`config.mk`:
```
export PLATFORM = ihp-sg13g2
export DESIGN_NAME = req_encoder
export DESIGN_NICKNAME = d
export VERILOG_FILES = /design/src/rtl/req_encoder_pkg.sv /design/src/rtl/req_encoder_prio_pick.sv /design/src/rtl/req_encoder.sv
export SDC_FILE = /design/constraint.sdc
export NUM_CORES = 1
export LEC_CHECK = 0
export BUFFER_PORTS_ARGS = -buffer_cell sg13g2_buf_4
export CORE_MARGIN = 30
export CORE_UTILIZATION = 27
export CTS_CLUSTER_SIZE = 6
export DETAILED_ROUTE_END_ITERATION = 16
export PLACE_DENSITY = 0.55
export SETUP_SLACK_MARGIN = 0.2
export SLEW_MARGIN = 20
export SYNTH_ARGS = -nofsm -noshare
export SYNTH_HDL_FRONTEND = slang
export SYNTH_SLANG_ARGS = --single-unit
```
`constraint.sdc`:
```
create_clock -name clk -period 2.4 [get_ports clk]
set_clock_uncertainty 0.15 [all_clocks]
set_input_delay 0.48 -clock clk [delete_from_list [all_inputs] [get_ports clk]]
set_output_delay 0.48 -clock clk [all_outputs]
set_load 0.1 [all_outputs]
```
`src/rtl/req_encoder_pkg.sv`:
```
`default_nettype none
// +------------------------------------------------------------------+
// | req_encoder_pkg : shared FSM encodings and width helper          |
// | Rev 1.0                                                          |
// +------------------------------------------------------------------+
package req_encoder_pkg;

    typedef enum logic {
        IDLE = 1'b0,
        HOLD = 1'b1
    } state_t;

    // Also used for the 3/6/7-bit decoder widths elsewhere in the codebase.
    function automatic int clog2(input int n);
        int w;
        w = 0;
        for (int i = 0; i < 31; i++) begin
            if ((1 << i) < n) w = i + 1;
        end
        return w;
    endfunction

endpackage
`default_nettype wire

```
`src/rtl/req_encoder_prio_pick.sv`:
```
`default_nettype none
// +------------------------------------------------------------------+
// | prio_pick : lowest-set-bit search starting at a rotating pointer |
// | Rev 1.0                                                          |
// +------------------------------------------------------------------+
module prio_pick
    import req_encoder_pkg::*;
#(
    parameter int N = 8,
    parameter int W = clog2(N)
) (
    input  logic [N-1:0] vec,
    input  logic [W-1:0] start,
    output logic         found,
    output logic [W-1:0] idx
);

    // Doubled vector: bit start+i of {vec,vec} is vec[(start+i) mod N].
    logic [2*N-2:0] w_dbl;
    logic [N-1:0]   w_rot;
    int             w_pos;
    int             w_sum;

    assign w_dbl = {vec[N-2:0], vec};
    assign found = |vec;

    always_comb begin
        w_rot = '0;
        w_pos = 0;
        for (int i = 0; i < N; i++) begin
            w_rot[i] = w_dbl[i + int'(start)];
        end
        for (int i = N - 1; i >= 0; i--) begin
            if (w_rot[i]) w_pos = i;
        end
        w_sum = int'(start) + w_pos;
        if (w_sum >= N) w_sum = w_sum - N;
        idx = W'(w_sum);
    end

endmodule
`default_nettype wire

```
`src/rtl/req_encoder.sv`:
```
`default_nettype none
// +------------------------------------------------------------------+
// | req_encoder : pending-request collector issuing binary codes     |
// | Rev 1.0                                                          |
// +------------------------------------------------------------------+
module req_encoder
    import req_encoder_pkg::*;
#(
    parameter int N           = 8,
    parameter int W           = clog2(N),
    parameter bit ROUND_ROBIN = 1'b0
) (
    input  logic         clk,
    input  logic         rst_n,
    input  logic [N-1:0] req,
    input  logic         clr,
    output logic         code_valid,
    input  logic         code_ready,
    output logic [W-1:0] code,
    output logic [N-1:0] pending,
    output logic         dup
);

    state_t       r_state;
    state_t       w_state_next;
    logic [N-1:0] r_pending;
    logic [N-1:0] w_pending_next;
    logic [N-1:0] w_issue_mask;
    logic [W-1:0] r_code;
    logic [W-1:0] w_start;
    logic [W-1:0] w_pick_idx;
    logic         w_pick_found;
    logic         w_load;
    logic         w_dup_set;
    logic         r_dup;

    prio_pick #(.N(N), .W(W)) u_pick (
        .vec   (r_pending),
        .start (w_start),
        .found (w_pick_found),
        .idx   (w_pick_idx)
    );

    generate
        if (ROUND_ROBIN) begin : g_rr
            logic [W-1:0] r_ptr;
            always_ff @(posedge clk or negedge rst_n) begin
                if (!rst_n) begin
                    r_ptr <= '0;
                end else if (clr) begin
                    r_ptr <= '0;
                end else if (w_load) begin
                    r_ptr <= (w_pick_idx == W'(N - 1)) ? '0 : w_pick_idx + 1'b1;
                end
            end
            assign w_start = r_ptr;
        end else begin : g_fixed
            assign w_start = '0;
        end
    endgenerate

    always_comb begin
        w_state_next = r_state;
        w_load       = 1'b0;
        case (r_state)
            IDLE: begin
                if (w_pick_found) begin
                    w_load       = 1'b1;
                    w_state_next = HOLD;
                end
            end
            HOLD: begin
                if (code_ready) begin
                    if (w_pick_found) w_load = 1'b1;
                    else              w_state_next = IDLE;
                end
            end
            default: w_state_next = IDLE;
        endcase
        if (clr) begin
            w_state_next = IDLE;
            w_load       = 1'b0;
        end
    end

    // Issued line clears, but a same-cycle request re-arms it without counting as a duplicate.
    assign w_issue_mask   = w_load ? (N'(1) << w_pick_idx) : '0;
    assign w_pending_next = (r_pending & ~w_issue_mask) | req;
    assign w_dup_set      = |(req & r_pending & ~w_issue_mask);

    always_ff @(posedge clk or negedge rst_n) begin
        if (!rst_n) begin
            r_state   <= IDLE;
            r_pending <= '0;
            r_code    <= '0;
            r_dup     <= 1'b0;
        end else if (clr) begin
            r_state   <= IDLE;
            r_pending <= '0;
            r_dup     <= 1'b0;
        end else begin
            r_state   <= w_state_next;
            r_pending <= w_pending_next;
            if (w_dup_set) r_dup  <= 1'b1;
            if (w_load)    r_code <= w_pick_idx;
        end
    end

    assign code_valid = (r_state == HOLD);
    assign code       = r_code;
    assign pending    = r_pending;
    assign dup        = r_dup;

endmodule
`default_nettype wire
```
---- Word level (Yosys, flattened, before mapping) ----
Cells that the tools add are included.
word-level totals
  logic and storage cells ................. 38
  input bits .............................. 12
  register bits after elaboration ......... 13
cells by class
  magnitude comparators ................... 1
  add/sub/neg operators ................... 1
  shifts and indexed selects .............. 1
  bitwise operators ....................... 7
  muxes and demuxes ....................... 20
  reduce and logical (&&, ||, !) cells .... 4
operator list
  cell                   count
  $mux W3                9
  $and A8 B8 Y8          3
  $mux W8                2
  $reduce_or A8 Y1       2
  $not A8 Y8             1
  $or A8 B8 Y8           1
  $shl A1 B3 Y8 const A  1
  $mux W1                7
  $ge A3 B4 Y1 const B   1
  $pmux W1 S2            2
  $sub A3 B1 Y3 const B  1
  $not A1 Y1             2
  $reduce_and A2 Y1      1
  $reduce_bool A2 Y1     1

---- Logic depth before layout (Yosys ltp) ----
Gate-level depths: netlist (run 1).
  depth in word-level cells ............... 17
  depth in mapped cells ................... 6
  mapped depth without buffers ............ 5

---- Hierarchy ----
A second synthesis (run 1) with hierarchy kept.
second synthesis, totals
  cells, all modules ...................... 179
  area total of the unflattened synthesis .. 2,781.2 um^2
by module, submodules not included
  module       cells each  times used  area each (um^2)
  prio_pick    103         1           1,507.6
  req_encoder  76          1           1,273.6

---- Least setup slack after synthesis (run 1) ----
Ideal clock, no wire load.
  path type ............................... flip-flop to flip-flop
  start ................................... register r_pending[0] (netlist: pending[0])
  end ..................................... register r_dup (netlist: dup)
  stages on the path, launching flop included .. 7
  data arrival time ....................... 1.194 ns
  slack ................................... 0.930 ns
  cells stage by stage .................... dfrbpq_1 > buf_8 > or4_1 > nor3_2 > a21oi_1 > nor4_2 > a21oi_1
between the ends
  longest elaborated chain between the ends .. 10
RTL lines
  item                            line                                  source
  start, declared                 req_encoder.sv:26                     logic [N-1:0] r_pending;
  start signal, assigned          req_encoder.sv:103                    r_pending <= w_pending_next;
  $reduce_or A8 Y1                req_encoder_prio_pick.sv:25           assign found = |vec;
  $mux W1                         req_encoder.sv:67, req_encoder.sv:74
  $mux W1                         req_encoder.sv:73                     if (code_ready) begin
  $pmux W1 S2                     req_encoder.sv:65                     case (r_state)
  $mux W1                         req_encoder.sv:80                     if (clr) begin
  $mux W8                         req_encoder.sv:87                     assign w_issue_mask = w_load ? (N'(1) << w_pick_idx) : '0;
  $not A8 Y8                      req_encoder.sv:89                     assign w_dup_set = |(req & r_pending & ~w_issue_mask);
  $and A8 B8 Y8 *                 req_encoder.sv:89
  $reduce_or A8 Y1 *              req_encoder.sv:89
  $reduce_bool A2 Y1 (no line) *  --
  end signal, assigned            req_encoder.sv:96                     r_dup <= 1'b0;
  end signal, assigned            req_encoder.sv:100                    r_dup <= 1'b0;
  end signal, assigned            req_encoder.sv:104                    if (w_dup_set) r_dup <= 1'b1;
  end, declared                   req_encoder.sv:35                     logic r_dup;
Mark *: on every way between the ends. The rest lies on a longest branch, timed or not.
A chain may end at the register's enable or synchronous reset.

---- Worst setup path in the final report (run 1) ----
  start ................................... input clr
  end ..................................... register r_code[1] (netlist: code[1])
between the ends
  longest elaborated chain between the ends .. 2
RTL lines
  item                                   line                source
  start, declared                        req_encoder.sv:16   input logic clr,
  $mux W1 or $not A1 Y1 (tied branches)  --
  $reduce_and A2 Y1 (no line) *          --
  end signal, assigned                   req_encoder.sv:105  if (w_load) r_code <= w_pick_idx;
  end, declared                          req_encoder.sv:29   logic [W-1:0] r_code;
Marked as above.

==> flow_summary.yaml, run 1 <==
die:
  die_h_um: 130
  die_w_um: 130
  fp.dieArea_mm2: 0.0169
  tap_cells: 0
  rows: 18
  start_util: 0.278
  core-area_mm2: 0.00474
  io_pins: 25
finish:
  diodes: 0
  area_growth_pct: 28.8
  drive_above_1_share: 0.256
  final_nets: 130
sta:
  report.final.slew_viol_count: 0
  fin_crit_ns: 1.42
  drv_fanout: 0
  hold_viol: 0
  setup_violations: 0
  tns_ns: 0
  max_clock_freq_mhz: 703
  slew_headroom: 0.903
  worstMarginPinSlew_ns: 0.243
  grt_setup_unrepaired: "no"
  fin_hold_ws_ns: 0.142
  finalCritPeriodShare: 0.593
global_routing:
  grt_max_degree: 9
  grt-ovfl-total: 0
  grt_pass1_vias: 746
  grt_usage: 0.0251
  antenna_found_initial: 0
  grt_pass1_wl_mm: 4.69
drt:
  firstDrtPassIters: 4
  ant_nets: 0
  routedWlPerCell_um: 26.0
  wl_mm: 3.05
  drt_iter0_drc: 55
  drc: 0
  vias_per_cell: 5.81
  vias: 680
synth:
  syn_area_per_cell_um2: 15.1
  synthSimpleGateAreaFrac: 0.255
  synth_top_area_share: 0.483
  synth_compound_area_frac: 0.187
  synth_common_cells: "a21oi_1, dfrbpq_1, nand2_1"
  synth_top_area_cell: "dfrbpq_1"
  synth_mux_area_frac: 0
  yosysWarnings: 1
  synthFlopType: "dfrbpq_1"
  synth_cell_types: 20
  synth_most_common_cell: "a21oi_1"
  ys_ff_latch: 13
  synth-xor-area-share: 0
  syn_nets: 99
  ys_seq_area_frac: 0.483
  synth.area.top_cells: "dfrbpq_1, a21oi_1, nand2_1"
  syn_area_mm2: 0.00132
  netlist_instances: 87
  synth_comb_area_leader: "simple AND/OR/NAND/NOR gates"
clocking:
  cts_tree: "done"
  cts_sinks: 13
  cts_buffers: 3
  cts_resized: 0
  clk_pin_slew_ns: 0.05
  clock_latency_ns: 0.17
  postCtsSetupRepairBufs: 0
  root_buffer: "buf_4"
  ctsHoldBuffers: 0
  cts_buffer_depth: 2
  htreeDepth: 1
critical_path:
  cp-start-kind: "primary input"
  end_kind: "flip-flop"
  cp.arrival_ns: 1.33
  path_class: "in -> reg"
  critPathMaxFanout: 7
  required_ns: 2.31
power:
  leakage_uw: 0.197
  ir_worst_vdd_uv: 3400
  powerDensity_mw_per_mm2: 335
place:
  gp_congestion: 0.506
  port_buffers: 24
  dpl.hpwl_mm: 2.58
job:
  maxCapViolCount: 0
min_path:
  hp-class: "reg -> reg"
run_status:
  status: "completed"
==> cells in the final DEF, fill, tap and decap left out, drive strengths merged <==
master / count
buf: 32
a21oi: 15
dfrbpq: 13
nand2: 11
nor2: 10
inv: 9
o21ai: 8
nor4: 6
nor3: 4
nor2b: 3
or4: 1
nand3: 1
nand2b: 1
a22oi: 1
a221oi: 1
a21o: 1
==> kinds of logic (layout without fill, tap and decap cells) <==
logic type / after synthesis / in the layout
flops: 13 / 13
buf+inv: 11 / 41
compound gates: 26 / 26
simple gates: 37 / 37
==> where the power goes <==
part / switching [µW] / internal, µW
Combinational: 105 / 45.5
Sequential: 12.5 / 314
Clock: 44.9 / 47.3
==> flip-flops by register name, indices dropped and copies added, names as in the netlist <==
register and count:
code 3, code_valid 1, dup 1, pending 8
==> worst max-delay path, stage by stage <==
cell,delay [ns]
buf_4,0.06
buf_1,0.11
nor2_1,0.23
nand2_1,0.17
nor4_1,0.17
a21o_1,0.10
==> path summary, 6_finish.rpt <==
check	start	end	slack (ns)	cells after the start
min in group asynchronous	rst_n	pending[7]$_DFF_PN0_	0.36	1
worst min register to register	code[2]$_DFFE_PN0P_	code[2]$_DFFE_PN0P_	0.14	2
worst max register to register	pending[2]$_DFF_PN0_	dup$_DFFE_PN0P_	1.12	5
worst max-delay path	clr	code[1]$_DFFE_PN0P_	0.98	6
worst min-delay path	code[2]$_DFFE_PN0P_	code[2]$_DFFE_PN0P_	0.14	2
max in group asynchronous	rst_n	pending[0]$_DFF_PN0_	1.45	2
==> final cells by class <==
cell class | instances | area (µm²)
Timing Repair Buffer | 29 | 385
Clock buffer | 3 | 43.5
Inverter | 8 | 43.5
Multi-Input combinational cell | 63 | 582
Fill cell | 324 | 3040
Clock inverter | 1 | 5.44
Sequential cell | 13 | 637
==> metrics by stage <==
stage	instance area (µm²)	worst slack [ns]	std cells	power, µW	util
final	1700	0.978	117	569	0.358
after global routing	1700	0.879	117	593	0.358
after CTS	1700	0.997	117	577	0.358
after detailed placement	1650	0.815	113	483	0.348
after global placement	1650	0.852	113	483	0.348
after floorplan	1320	0.930	87	434	-
==> routing by layer <==
metal | GRT usage | up-vias | routed length [µm]
Metal2 | 0.0524 | 300 | 1420
Metal4 | 0 | 0 | 42
Metal3 | 0.0482 | 8 | 1580
Metal5 | 0 | - | 0
Metal1 | - | 372 | -
Power figures use the tool's default switching activity.
==> run 2, diff against run 1 <==
clock period = 1.5 ns   (was 2.4 ns; I/O delays follow)
==> run 2 against run 1 <==
- sequential power increased by 61%
- register-to-register slack got worse by 0.88 ns
- routed wire length is 1.4% higher
- cell count increased by 3.4%
- critical endpoint is now pending[6]$_DFF_PN0_
==> flow_summary.yaml, run 2 (synthesis results as in run 1) <==
drt:
  wl_metal3_mm: 1.60
  vias: 698
  vias_per_cell: 5.77
  firstDrtPassIters: 4
  wl_mm: 3.09
  wl_metal2_mm: 1.47
  wl_metal4_um: 23
  ant_nets: 0
  routedWlPerCell_um: 25.5
  drt_iter0_drc: 31
  drc: 0
sta:
  hold_viol: 0
  drv_fanout: 0
  worstMarginPinSlew_ns: 0.251
  finalCritPeriodShare: 0.838
  setup_violations: 0
  grt_setup_unrepaired: "yes"
  slew_headroom: 0.900
  fin_crit_ns: 1.26
  tns_ns: 0
  report.final.slew_viol_count: 0
  max_clock_freq_mhz: 796
clocking:
  cts_buffers: 3
  clock_latency_ns: 0.17
  cts_tree: "done"
  clk_pin_slew_ns: 0.05
  htreeDepth: 1
  ctsHoldBuffers: 0
  cts_buffer_depth: 2
  root_buffer: "buf_4"
  cts_sinks: 13
critical_path:
  end_kind: "flip-flop"
  cp-start-kind: "flip-flop"
  critPathMaxFanout: 7
  r2r-start: "pending[2]$_DFF_PN0_"
  required_ns: 1.41
  critPathLaunch: "pending[2]$_DFF_PN0_"
  path_class: "reg -> reg"
  cp.arrival_ns: 1.17
finish:
  final_area_mm2: 0.00176
  final_nets: 134
  multi_input_area_um2: 593
  regArea_um2: 648
  drive_above_1_share: 0.322
  diodes: 0
  area_growth_pct: 33.9
  utilization: 0.372
  n_fill_cell: 312
  largest_register_ffs: 8
  final_cell_mix: "buf_4, a21oi_1, nand2_1, nor2_1, inv_1"
  layout_commonest_cell: "buf_4"
global_routing:
  grt_max_degree: 9
  grt-ovfl-total: 0
  grt_pass1_wl_mm: 4.57
  grt_pass1_vias: 715
  antenna_found_initial: 0
  grt_usage: 0.0252
die:
  tap_cells: 0
  die_w_um: 130
  io_pins: 25
  start_util: 0.278
  core-area_mm2: 0.00474
  fp.dieArea_mm2: 0.0169
  die_h_um: 130
  rows: 18
min_path:
  hp-class: "in -> reg"
  worstHoldStart: "clr"
run_status:
  status: "completed"
place:
  port_buffers: 24
  dpl_cell_area_mm2: 0.00167
  gp_congestion: 0.504
  dpl.hpwl_mm: 2.55
power:
  powerDensity_mw_per_mm2: 524
  ir_worst_vdd_uv: 4020
  leakage_uw: 0.195
  totalPowerFinal_uw: 925
job:
  maxCapViolCount: 0
-- run 2: changes by cell type in the layout (fill, tap and decap cells not counted), sizes merged --
cell and change:
buf +4
-- run 2: report_power, final --
part / switching [µW] / internal (µW)
clock: 74.7 / 75.8
sequential: 20.1 / 506
combinational: 171 / 77.3
total: 266 / 659
-- run 2: layer usage --
metal   vias to the layer above  GRT usage  part of all wire
Metal1                      378          -                 -
Metal2                      314     0.0503              0.47
Metal3                        6     0.0501              0.52
Metal4                        0          0            0.0074
Metal5                        -          0                 0
-- run 2: cell type report --
class | count | share of cell area
clock buffers | 3 | 0.0247
clock inverters | 1 | 0.00309
inverters | 8 | 0.0247
multi-input cells | 63 | 0.336
flip-flops and latches | 13 | 0.367
repair buffers | 33 | 0.244
-- run 2: final timing paths --
| check | end | slack (ns) | depth (start not counted) |
|---|---|---|---|
| setup / recovery | pending[6]$_DFF_PN0_ | 0.24 | 7 |
| hold / removal | code_valid$_DFF_PN0_ | 0.12 | 2 |
| min in group asynchronous | pending[7]$_DFF_PN0_ | 0.19 | 1 |
| max in group asynchronous | pending[3]$_DFF_PN0_ | 0.77 | 2 |
| hold reg to reg | code[0]$_DFFE_PN0P_ | 0.14 | 2 |
| setup reg to reg | pending[6]$_DFF_PN0_ | 0.24 | 7 |
-- run 2: what timing repair did --
action / 4_1_cts / 5_1_grt
resized for setup: 0 / 2
setup buffers: 0 / 3
hold endpoints to repair: 0 / 0
setup endpoints to repair: 0 / 1
-- run 2: critical path: stages, from the launching register on --
cell and delay (ns):
dfrbpq_2 0.22, or4_1 0.24, nor3_2 0.13, buf_8 0.11
buf_1 0.06, nand2_1 0.04, o21ai_1 0.11, a21oi_1 0.08
-- run 2: per-stage QoR --
step | setup WS (ns) | hold WS [ns] | cells
detailed placement | 0.167 | 0.130 | 114
global route | 0.183 | 0.106 | 121
global placement | 0.213 | 0.128 | 114
floorplan | 0.170 | 0.245 | 87
CTS | 0.245 | 0.113 | 118
finish | 0.243 | 0.117 | 121
==> run 3, diff against run 2 <==
ABC_AREA = 1   (was default)
clock period = 1.25 ns   (was 1.5 ns; I/O delays follow)
==> run 3 against run 2 <==
- sequential share of layout area decreased by 5.0 points
- combinational power increased by 42%
- power increased by 21%
- register-to-register slack got worse by 0.23 ns
- largest cell class unchanged
- die area about the same
- first-iteration DRC count increased by 90%
- worst hold slack got worse by 0.041 ns
- worst setup slack got worse by 0.23 ns
==> flow_summary.yaml, run 3 <==
run_status:
  status: "completed"
synth:
  synthFlopType: "dfrbpq_1"
  netlist_instances: 101
  synth_most_common_cell: "nand2_1"
  syn_area_per_cell_um2: 13.0
  syn_nets: 113
  syn_area_mm2: 0.00132
  synth_mux_area_frac: 0
  synth.area.top_cells: "dfrbpq_1, nand2_1, nor2_1"
  ys_seq_area_frac: 0.484
  synth_top_area_share: 0.484
  yosysWarnings: 1
  synth_cell_types: 15
  synthSimpleGateAreaFrac: 0.317
  synth_top_area_cell: "dfrbpq_1"
  synth_common_cells: "nand2_1, nor2_1, inv_1"
  synth_comb_area_leader: "simple AND/OR/NAND/NOR gates"
  synth-xor-area-share: 0
  synth_compound_area_frac: 0.108
  ys_ff_latch: 13
critical_path:
  crit_chain: "nor2_2 -> inv_2 -> nor2_2 -> nand3_1 -> nor2_2 -> a21oi_2 -> nand2_1 -> nand3_1 -> nor3_2 -> nor2b_1"
  rr_worst_depth: 10
  slowest_stage: "dfrbpq_2"
  slowest_delay_ns: 0.21
  path_class: "reg -> reg"
  cp-start-kind: "flip-flop"
  required_ns: 1.18
  end_kind: "flip-flop"
  critPathMaxFanout: 3
  cp.arrival_ns: 1.17
  cp_common_cell: "nor2_2"
die:
  core-area_mm2: 0.00470
  tap_cells: 0
  die_h_um: 130
  die_w_um: 130
  io_pins: 25
  fp.dieArea_mm2: 0.0168
  start_util: 0.280
  rows: 18
finish:
  layout_commonest_cell: "buf_1"
  final_nets: 168
  drive_above_1_share: 0.432
  n_fill_cell: 311
  utilization: 0.438
  area_growth_pct: 56.6
  diodes: 0
  multi_input_area_um2: 633
  final_cell_mix: "buf_1, buf_4, inv_1, nand2_1, nor2_1"
  regArea_um2: 653
  final_area_mm2: 0.00206
  largest_register_ffs: 8
  layout.cells.non_filler: 155
clocking:
  cts_sinks: 13
  ctsHoldBuffers: 0
  htreeDepth: 1
  cts_buffer_depth: 2
  cts_buffers: 3
  clock_latency_ns: 0.18
  root_buffer: "buf_2"
  clk_pin_slew_ns: 0.09
  cts_tree: "done"
place:
  dpl_cell_area_mm2: 0.00179
  gp_congestion: 0.485
  dpl.hpwl_mm: 2.59
  port_buffers: 24
  dp_cells: 140
drt:
  drc: 0
  wl_metal3_mm: 1.20
  wl_mm: 3.32
  ant_nets: 0
  vias_per_cell: 4.93
  wl_metal4_um: 81
  drt_iter0_drc: 59
  firstDrtPassIters: 4
  vias: 764
  routedWlPerCell_um: 21.4
  wl_metal2_mm: 2.04
sta:
  max_clock_freq_mhz: 805
  tns_ns: 0
  worstMarginPinSlew_ns: 0.177
  report.final.slew_viol_count: 0
  fin_hold_ws_ns: 0.0758
  grt_setup_unrepaired: "yes"
  setup_violations: 0
  drv_fanout: 0
  fin_crit_ns: 1.24
  finalCritPeriodShare: 0.994
  hold_viol: 0
  slew_headroom: 0.929
power:
  powerDensity_mw_per_mm2: 542
  leakage_uw: 0.176
  ir_worst_vdd_uv: 4150
global_routing:
  grt_pass1_wl_mm: 5.12
  antenna_found_initial: 0
  grt_pass1_vias: 792
  grt_max_degree: 9
  grt-ovfl-total: 0
  grt_usage: 0.0269
job:
  maxCapViolCount: 0
min_path:
  hp-class: "in -> reg"
  worstHoldPathCells: 3
run 3: cell families (layout without fill, tap and decap cells):
group / count (synthesis) / in the layout
simple gates: 53 / 53
flops: 13 / 13
compound gates: 15 / 15
buf+inv: 20 / 74
run 3: power breakdown:
group	total (µW)	switching (µW)	internal (µW)
sequential	620	17.7	602
combinational	352	229	123
clock	144	93.2	51.0
total	1120	339	776
run 3: critical path, delay by kind of cell (launching register included):
kind                   cells  cell delay, ns
AOI/OAI and AO/OA          1            0.08
and+or+nand+nor            8            0.65
buffers and inverters      1            0.05
DFF                        1            0.21
run 3: final cells by class:
class,count,area share
Sequential cell,13,0.317
Multi-Input combinational cell,68,0.307
Timing Repair Buffer,51,0.305
Inverter,19,0.0546
Clock buffer,3,0.0132
Clock inverter,1,0.00264
run 3: what timing repair did:
action | in CTS | in global routing
gates cloned | 0 | 0
endpoints found under the setup margin | 7 | 14
setup buffers | 8 | 3
pin swaps | 7 | 6
resized for setup | 16 | 13
run 3: path summary, 6_finish.rpt:
check / from / endpoint / slack, ns
max: pending[3]$_DFF_PN0_ / dup$_DFFE_PN0P_ / 0.008
min: req[6] / pending[6]$_DFF_PN0_ / 0.08
max reg2reg: pending[3]$_DFF_PN0_ / dup$_DFFE_PN0P_ / 0.008
min reg2reg: code[2]$_DFFE_PN0P_ / code[2]$_DFFE_PN0P_ / 0.16
max in group asynchronous: rst_n / pending[2]$_DFF_PN0_ / 0.58
min in group asynchronous: rst_n / pending[1]$_DFF_PN0_ / 0.13
run 3: through the flow:
stage	setup slack, ns	power (µW)
after CTS	0.0206	1100
final	0.00801	1120
after floorplan	-0.0317	832
after global routing	-0.0785	1160
after detailed placement	-0.148	939
after global placement	-0.101	938
run 3: layer usage:
layer   vias up  part of all wire  track usage
Metal1      433                 -            -
Metal2      314              0.61       0.0772
Metal3       17              0.36       0.0353
Metal4        0             0.024            0
Metal5        -                 0            0
